==> config.mk <==
export PLATFORM = asap7
export DESIGN_NAME = store_buffer
export DESIGN_NICKNAME = d
export VERILOG_FILES = /design/src/rtl/store_buffer_pkg.sv /design/src/rtl/store_fifo.sv /design/src/rtl/store_buffer.sv
export SDC_FILE = /design/constraint.sdc
export NUM_CORES = 1
export LEC_CHECK = 0
export BUFFER_PORTS_ARGS = -buffer_cell BUFx2_ASAP7_75t_R
export CAP_MARGIN = 20
export CORE_MARGIN = 1
export CORE_UTILIZATION = 55
export CORNER = BC
export DETAILED_ROUTE_END_ITERATION = 8
export PLACE_DENSITY = 0.76
export RECOVER_POWER = 100
export SLEW_MARGIN = 20
export SYNTH_ARGS = -nofsm -noshare
export SYNTH_HDL_FRONTEND = slang
export SYNTH_SLANG_ARGS = --single-unit
==> constraint.sdc <==
# times in ps, capacitances in fF
create_clock -name clk -period 200 [get_ports clk]
set_input_delay 10 -clock clk [delete_from_list [all_inputs] [get_ports clk]]
set_output_delay 10 -clock clk [all_outputs]
set_load 1 [all_outputs]
==> src/rtl/store_buffer_pkg.sv <==
// Shared constants, entry layout and drain-state encoding for the store buffer.
`default_nettype none

package store_buffer_pkg;

  localparam int CPU_WIDTH    = 32;
  localparam int FUNCT3_WIDTH = 3;
  localparam int WADDR_W      = CPU_WIDTH - 2;
  localparam int ENTRY_W      = WADDR_W + CPU_WIDTH + 4;

  localparam logic [FUNCT3_WIDTH-1:0] INST_SB = 3'b000;
  localparam logic [FUNCT3_WIDTH-1:0] INST_SH = 3'b001;
  localparam logic [FUNCT3_WIDTH-1:0] INST_SW = 3'b010;

  typedef enum logic [0:0] {
    STB_IDLE = 1'b0,
    STB_REQ  = 1'b1
  } stb_state_e;

  typedef struct packed {
    logic [WADDR_W-1:0]   waddr;
    logic [CPU_WIDTH-1:0] wdata;
    logic [3:0]           wstrb;
  } stb_entry_t;

endpackage

`default_nettype wire

==> src/rtl/store_fifo.sv <==
// Synchronous FIFO holding formatted stores; exposes every slot and its valid bit.
`default_nettype none

module store_fifo #(
  parameter int DEPTH = 4,
  parameter int WIDTH = 66
) (
  input  logic                          clk,
  input  logic                          rst_n,
  input  logic                          push_i,
  input  logic                          pop_i,
  input  logic [WIDTH-1:0]              din_i,
  output logic [WIDTH-1:0]              head_o,
  output logic [$clog2(DEPTH):0]        count_o,
  output logic [DEPTH-1:0]              valid_o,
  output logic [DEPTH-1:0][WIDTH-1:0]   entries_o
);

  localparam int PW = $clog2(DEPTH);
  localparam int CW = PW + 1;

  logic [DEPTH-1:0][WIDTH-1:0] mem_q, mem_d;
  logic [PW-1:0]               wr_ptr_q, wr_ptr_d;
  logic [PW-1:0]               rd_ptr_q, rd_ptr_d;
  logic [CW-1:0]               count_q, count_d;

  // Callers never push when full or pop when empty, so no guarding here.
  always_comb begin
    mem_d    = mem_q;
    wr_ptr_d = wr_ptr_q + PW'(push_i);
    rd_ptr_d = rd_ptr_q + PW'(pop_i);
    count_d  = count_q + CW'(push_i) - CW'(pop_i);
    if (push_i) begin
      mem_d[wr_ptr_q] = din_i;
    end
  end

  always_ff @(posedge clk or negedge rst_n) begin
    if (!rst_n) begin
      mem_q    <= '0;
      wr_ptr_q <= '0;
      rd_ptr_q <= '0;
      count_q  <= '0;
    end else begin
      mem_q    <= mem_d;
      wr_ptr_q <= wr_ptr_d;
      rd_ptr_q <= rd_ptr_d;
      count_q  <= count_d;
    end
  end

  assign head_o    = mem_q[rd_ptr_q];
  assign count_o   = count_q;
  assign entries_o = mem_q;

  // A slot is live when its distance from the read pointer is below the count.
  for (genvar i = 0; i < DEPTH; i++) begin : g_valid
    logic [PW-1:0] off;
    assign off        = PW'(i) - rd_ptr_q;
    assign valid_o[i] = ({1'b0, off} < count_q);
  end

endmodule

`default_nettype wire

==> src/rtl/store_buffer.sv <==
// Memory-stage store path: formats SB/SH/SW, queues them and drains to memory over req/ack.
`default_nettype none

module store_buffer
  import store_buffer_pkg::*;
#(
  parameter int DEPTH = 4
) (
  input  logic                    clk,
  input  logic                    rst_n,
  input  logic                    st_valid_i,
  output logic                    st_ready_o,
  input  logic [CPU_WIDTH-1:0]    st_addr_i,
  input  logic [CPU_WIDTH-1:0]    st_data_i,
  input  logic [FUNCT3_WIDTH-1:0] funct3_i,
  output logic                    misalign_o,
  input  logic [CPU_WIDTH-1:0]    ld_addr_i,
  output logic                    ld_hit_o,
  output logic                    mem_req_o,
  output logic [CPU_WIDTH-1:0]    mem_addr_o,
  output logic [CPU_WIDTH-1:0]    mem_wdata_o,
  output logic [3:0]              mem_wstrb_o,
  input  logic                    mem_ack_i,
  output logic                    empty_o
);

  localparam int CW = $clog2(DEPTH) + 1;

  logic [1:0]           k;
  logic                 fmt_ok;
  logic                 misaligned;
  logic [CPU_WIDTH-1:0] fmt_wdata;
  logic [3:0]           fmt_wstrb;
  logic                 accept;
  logic                 push;
  logic                 pop;
  logic                 misalign_q, misalign_d;
  stb_state_e           state_q, state_d;
  stb_entry_t           new_entry;
  stb_entry_t           head;
  logic [ENTRY_W-1:0]   head_raw;
  logic [CW-1:0]        count;
  logic [DEPTH-1:0]     valid;
  logic [DEPTH-1:0]     hit_vec;
  logic [DEPTH-1:0][ENTRY_W-1:0] entries;
  logic                 unused_ld_bits;

  assign k = st_addr_i[1:0];

  always_comb begin
    fmt_ok     = 1'b0;
    misaligned = 1'b0;
    fmt_wdata  = '0;
    fmt_wstrb  = '0;
    case (funct3_i)
      INST_SB: begin
        fmt_ok    = 1'b1;
        fmt_wdata = {4{st_data_i[7:0]}};
        fmt_wstrb = 4'b0001 << k;
      end
      INST_SH: begin
        fmt_ok     = ~k[0];
        misaligned = k[0];
        fmt_wdata  = {2{st_data_i[15:0]}};
        fmt_wstrb  = k[1] ? 4'b1100 : 4'b0011;
      end
      INST_SW: begin
        fmt_ok     = (k == 2'b00);
        misaligned = (k != 2'b00);
        fmt_wdata  = st_data_i;
        fmt_wstrb  = 4'b1111;
      end
      default: ;
    endcase
  end

  assign st_ready_o = (count < CW'(DEPTH));
  assign accept     = st_valid_i & st_ready_o;
  assign push       = accept & fmt_ok;
  assign misalign_d = accept & misaligned;

  assign new_entry.waddr = st_addr_i[CPU_WIDTH-1:2];
  assign new_entry.wdata = fmt_wdata;
  assign new_entry.wstrb = fmt_wstrb;

  store_fifo #(
    .DEPTH (DEPTH),
    .WIDTH (ENTRY_W)
  ) u_fifo (
    .clk       (clk),
    .rst_n     (rst_n),
    .push_i    (push),
    .pop_i     (pop),
    .din_i     (new_entry),
    .head_o    (head_raw),
    .count_o   (count),
    .valid_o   (valid),
    .entries_o (entries)
  );

  assign head = stb_entry_t'(head_raw);

  // Outputs are zeroed outside REQ so the bus is quiet when nothing is pending.
  always_comb begin
    state_d     = state_q;
    mem_req_o   = (state_q == STB_REQ);
    mem_addr_o  = '0;
    mem_wdata_o = '0;
    mem_wstrb_o = '0;
    pop         = 1'b0;
    case (state_q)
      STB_IDLE: begin
        if (count != '0) begin
          state_d = STB_REQ;
        end
      end
      STB_REQ: begin
        mem_addr_o  = {head.waddr, 2'b00};
        mem_wdata_o = head.wdata;
        mem_wstrb_o = head.wstrb;
        pop         = mem_ack_i;
        if (mem_ack_i && (count == CW'(1)) && !push) begin
          state_d = STB_IDLE;
        end
      end
      default: state_d = STB_IDLE;
    endcase
  end

  always_ff @(posedge clk or negedge rst_n) begin
    if (!rst_n) begin
      state_q    <= STB_IDLE;
      misalign_q <= 1'b0;
    end else begin
      state_q    <= state_d;
      misalign_q <= misalign_d;
    end
  end

  assign misalign_o = misalign_q;
  assign empty_o    = (count == '0);

  // The head being popped is still valid this cycle; the store being accepted is not yet.
  for (genvar i = 0; i < DEPTH; i++) begin : g_hit
    stb_entry_t e;
    logic       unused_lane_bits;
    assign e                = stb_entry_t'(entries[i]);
    assign hit_vec[i]       = valid[i] & (e.waddr == ld_addr_i[CPU_WIDTH-1:2]);
    assign unused_lane_bits = ^{e.wdata, e.wstrb};
  end

  assign ld_hit_o       = |hit_vec;
  assign unused_ld_bits = ^ld_addr_i[1:0];

endmodule

`default_nettype wire

After elaboration in Yosys (flattened, before gate mapping)
Index checks and enable logic that the tools add are counted.

storage, ports and cells
  bits in registers = 273
  input port bits = 103
  word-level logic and storage cells = 69

cells by class
  $add $sub $neg = 8
  $lt $le $gt $ge = 8
  eq/ne operators = 7
  shifts and indexed selects = 1
  mux-type cells = 17
  bitwise gates (word level) = 9
  reduce and logical (&&, ||, !) cells = 10

operator list
  cell                 number
  $bwmux 264           1
  $bmux 66 s2          1
  $demux 66 s2         1
  $mux 66              2
  $eq 30x30->1         4
  $pmux 32 s3          1
  $mux 32              2
  $lt 2x3->1           4
  $pmux 4 s3           1
  $mux 4               2
  $and 1x1->1          7
  $eq 3x1->1 const B   2
  $logic_not 3->1      2
  $lt 2x3->1 const B   2
  $add 2x1->2          2
  $pmux 1 s2           2
  $reduce_or 4->1      1
  $shl 1x2->4 const A  1
  $sub 1x2->2 const A  2
  $sub 2x2->2 const A  2
  $add 3x1->3          1
  $eq 3x2->1 const B   1
  $logic_and 1x1->1    3
  $lt 3x3->1 const B   1
  other kinds (9)      12

Depth between registers and ports, before layout
  depth in word-level cells = 7
  depth in mapped cells = 9

Modules after synthesis
From an unflattened synthesis, not the netlist that was laid out.

second synthesis, totals
  cell total of the unflattened synthesis = 1976
  area total of the unflattened synthesis = 252.001 µm²

by module, submodules not included
  module        times used  cells an instance  area each (µm²)  seq. area each (µm²)
  store_fifo    1           1574               210.419          102.731
  store_buffer  1           402                41.582           0.758

Worst setup path before layout
Ideal clock, no wire load.

  path kind = register to register
  from = register u_fifo.count_q[2] (netlist: u_fifo.count_o[2])
  to = register u_fifo.mem_q (netlist bit u_fifo.entries_o[3])
  setup time = 14.7 ps
  data arrival time = 190.3 ps
  required time = 185.3 ps
  slack = -4.9 ps
  stages on the path, launching flop included = 9
  path through = DFFASRHQNx1 BUFx3 NAND2x1 AO211x2 OR3x1 BUFx3 BUFx3 NAND2x1 OA21x2

on the way
  word-level cells in the longest chain between the ends = 3

ends and longest elaborated chain
  item                    line                RTL
  start, declared         store_fifo.sv:25    logic [CW-1:0] count_q, count_d;
  start signal, assigned  store_fifo.sv:48    count_q <= count_d;
  $lt 3x3->1              store_buffer.sv:77  assign st_ready_o = (count < CW'(DEPTH));
  $and 1x1->1             store_buffer.sv:78  assign accept = st_valid_i & st_ready_o;
  $and 1x1->1             store_buffer.sv:79  assign push = accept & fmt_ok;
  end signal, assigned    store_fifo.sv:45    mem_q <= mem_d;
  end, declared           store_fifo.sv:22    logic [DEPTH-1:0][WIDTH-1:0] mem_q, mem_d;

No other way between the ends.
A chain may end at the register's enable or synchronous reset.

Final worst setup path
  from = register u_fifo.mem_q (netlist bit u_fifo.entries_o[128])
  to = output port ld_hit_o

on the way
  word-level cells in the longest chain between the ends = 3

ends and longest elaborated chain
  item             line                 RTL
  $eq 30x30->1     store_buffer.sv:148  assign hit_vec[i] = valid[i] & (e.waddr == ld_addr_i[CPU_WIDTH-1:2]);
  $and 1x1->1      store_buffer.sv:148
  $reduce_or 4->1  store_buffer.sv:152  assign ld_hit_o = |hit_vec;
  end, declared    store_buffer.sv:18   output logic ld_hit_o,

No other way between the ends.

==> results.md <==
* Worst setup EP type: output port
* # diodes at 0
* Final ANT Viol Nets at 0
* Tcrit/Tclk final at 1.35
* Die width at 22.8 um
* DP Area at 272 sq um
* Synth area leaders: DFFASRHQNx1, NAND2x1, AO21x1
* DRC at 0
* Worst-case clock buffer depth at 3
* Gate Count Post-Synth at 1690
* Worst EP arrival at ~260 ps
* DRT M2 WL at 2080 um
* CTS Sinks at roughly 270
* CTS Buf Count at 34
* 1st-iter DRT viols at 536
* Register area share after synthesis at 0.436
* Max VDD drop at between 10 and 15 mV
* Worst Skew at 4.23 ps
* RSZ-0062 raised after global routing: true
* Post-DR vias/cell at between 7 and 8
* DP HPWL at 4130 um
* CTS tree: built
* Reg2reg path depth at 8
* Hold depth at 6
* Final Power at 0.0154 W
* Routed length on M4 at roughly 1300 um
* H-tree Lvls at 2
* Routed wl M3 at 3430 um
* Fin. max-slew vios at 0
* PnR worst setup slack at -69.7 ps
* Status: complete, but fails checks
* Register bit total from synthesis at ~270
* Die ar. at 519 sq um
* Port Buffers at 171
* GP Congestion at 0.617
* Height of the die at 22.8 um
* Std-Cell Rows at 76
* Post-synth top flop: DFFASRHQNx1
* # fillers at between 1500 and 2000
* Synth warn at 1
* Area growth syn-to-layout at 35.7%
* Vias in the first global route at 18000
* Final Cell Area at about 320 sq um
* Core region area at 426 sq um
* Final setup fails at 272
* Clock Latency Late Sink at 73 ps
* Final hold vios at 0
* Initial Util at 0.558
* Aggregate global-route resource usage at 0.151
* First-pass GRT wire length at 9830 um
* Power per cell area at 47700 nW/um^2
* Post-synth top area cell: DFFASRHQNx1
* NumNets Final at 2669
* Critical path required time at 190 ps
* Final worst path period need at 270 ps
* Final TNS setup at -5846 ps
* Post-synthesis cell area at 238 sq um
* Synth Area per Inst at between 0.1 and 0.15 sq um
* Drt first pass iters at 7
* CP max FO at 2
* Most frequent cells in the layout: BUFx2, DFFASRHQNx1, TIEHIx1
* LEAKAGE at between 150 and 200 nW
* Failing checks: setup timing
* Worst hold margin at 2.71 ps
* Post-synth ARST share at 1.00
* Via count at 20500
* Total Wirelength at about 7100 um
* Boundary Pins at roughly 180
* Worst-path clk slew at ~13 ps
* GRT overflow at 0
* Yosys cell types at 35
* Root buffer cell: BUFx4
* Synth top area share at 0.436
* Worst slew pin tran at between 100 and 150 ps
* Highest Clock Rate at 3710 MHz
* CP startpoint kind: flip-flop
* Largest net degree at the start of global routing at 41
* WL/cell at about 2.6 um
* Max-cap violation count at 0
* Critical path class: flip-flop to output port
* Worst rel slew slack at 0.542
* Type of the worst min-delay path: primary input to flip-flop
* Fraction of layout cells with a size suffix above 1 at 0.465
* Commonest non-fill, non-tap cell in the layout: BUFx2
-- worst paths after layout --
kind	startpoint	endpoint	slack, ps
hold / removal	st_addr_i[6]	u_fifo.entries_o[106]$_DFFE_PN0P_	3
min in group asynchronous	rst_n	u_fifo.entries_o[151]$_DFFE_PN0P_	6
setup reg to reg	u_fifo.count_o[2]$_DFF_PN0_	u_fifo.entries_o[21]$_DFFE_PN0P_	-20
hold reg to reg	u_fifo.entries_o[24]$_DFFE_PN0P_	u_fifo.entries_o[24]$_DFFE_PN0P_	49
max in group asynchronous	rst_n	u_fifo.entries_o[112]$_DFFE_PN0P_	77
setup / recovery	u_fifo.entries_o[128]$_DFFE_PN0P_	ld_hit_o	-70
-- kinds of logic (layout without fill, tap and decap cells) --
kind of cell / Yosys count / count (layout) / share of synthesized area
AO/OA/AOI/OAI: 539 / 539 / 0.234
XOR/XNOR: 103 / 103 / 0.0695
adder cells (fa/ha/maj): 2 / 2 / 0.00141
buffers and inverters: 276 / 897 / 0.0739
flip-flops: 273 / 273 / 0.436
other: 2 / 275 / 0.000368
AND/OR/NAND/NOR: 495 / 498 / 0.185
-- worst max-delay path, cell delays in order (launching register included) --
cell         delay [ps]
DFFASRHQNx1          51
XOR2x2               32
AND4x1               20
AND5x1               27
AND4x1               23
OR4x1                17
BUFx3                14
-- report_power, final --
group	total, W	internal (W)	leakage [nW]	switching, W
logic	0.00890	0.00546	148	0.00344
registers	0.00458	0.00364	33.3	0.000946
clock network	0.00189	0.00113	7.67	0.000768
total	0.0154	0.0102	189	0.00516
-- synthesized netlist by cell type (3+ instances only) --
cell / n
DFFASRHQNx1: 273
NAND2x1: 218
AO21x1: 203
NOR2x1: 195
OA21x2: 155
INVx1: 149
OA211x2: 133
XOR2x2: 95
BUFx2: 81
BUFx3: 37
AND2x2: 29
AND4x1: 28
AO32x1: 15
AND3x1: 10
AO22x1: 10
XNOR2x2: 8
AND5x1: 7
OA22x2: 7
BUFx12f: 5
AO221x1: 4
AOI22x1: 4
BUFx6f: 4
OR3x1: 4
AOI21x1: 3
-- cell type report --
cell class,instances,area (sq um),area share
Timing Repair Buffer,690,68.5,0.212
Inverter,149,6.58,0.0204
Sequential cell,273,103,0.321
Multi-Input combinational cell,1142,118,0.367
Clock inverter,1,0.0729,0.000226
Tap cell,152,4.43,0.0137
Clock buffer,57,8.92,0.0277
Tie cell,275,12.0,0.0373
-- timing repair --
item,in CTS,in global routing
gates resized for setup,131,104
hold endpoints to repair,545,25
pin swaps,35,63
endpoints found under the setup margin,68,101
setup buffers,24,33
hold buffers,261,10
gates cloned,26,24
-- per-stage QoR --
stage	utilization	setup WS, ps	instances
2_1_floorplan	-	-0.0580	1963
3_3_place_gp	0.639	3.34	2309
3_5_place_dp	0.639	4.25	2309
4_1_cts	0.731	-65.1	2678
5_1_grt	0.758	-73.1	2739
6_report	0.758	-69.7	2739
-- flip-flops by register name, indices dropped and copies added (netlist names) --
register	cells
mem_req_o	1
misalign_o	1
u_fifo.count_o	3
u_fifo.entries_o	264
u_fifo.rd_ptr_q	2
u_fifo.wr_ptr_q	2
-- per-layer routing --
layer  part of all wire  vias up  global-route usage
M3                 0.49     2204               0.306
M1                    -     7125                   -
M2                 0.29    10900               0.353
M5                0.042        0              0.0402
M7                    0        -                   0
M6                    0        0                   0
M4                 0.18      291              0.0446
No activity file was read; power rests on OpenSTA's default activity.
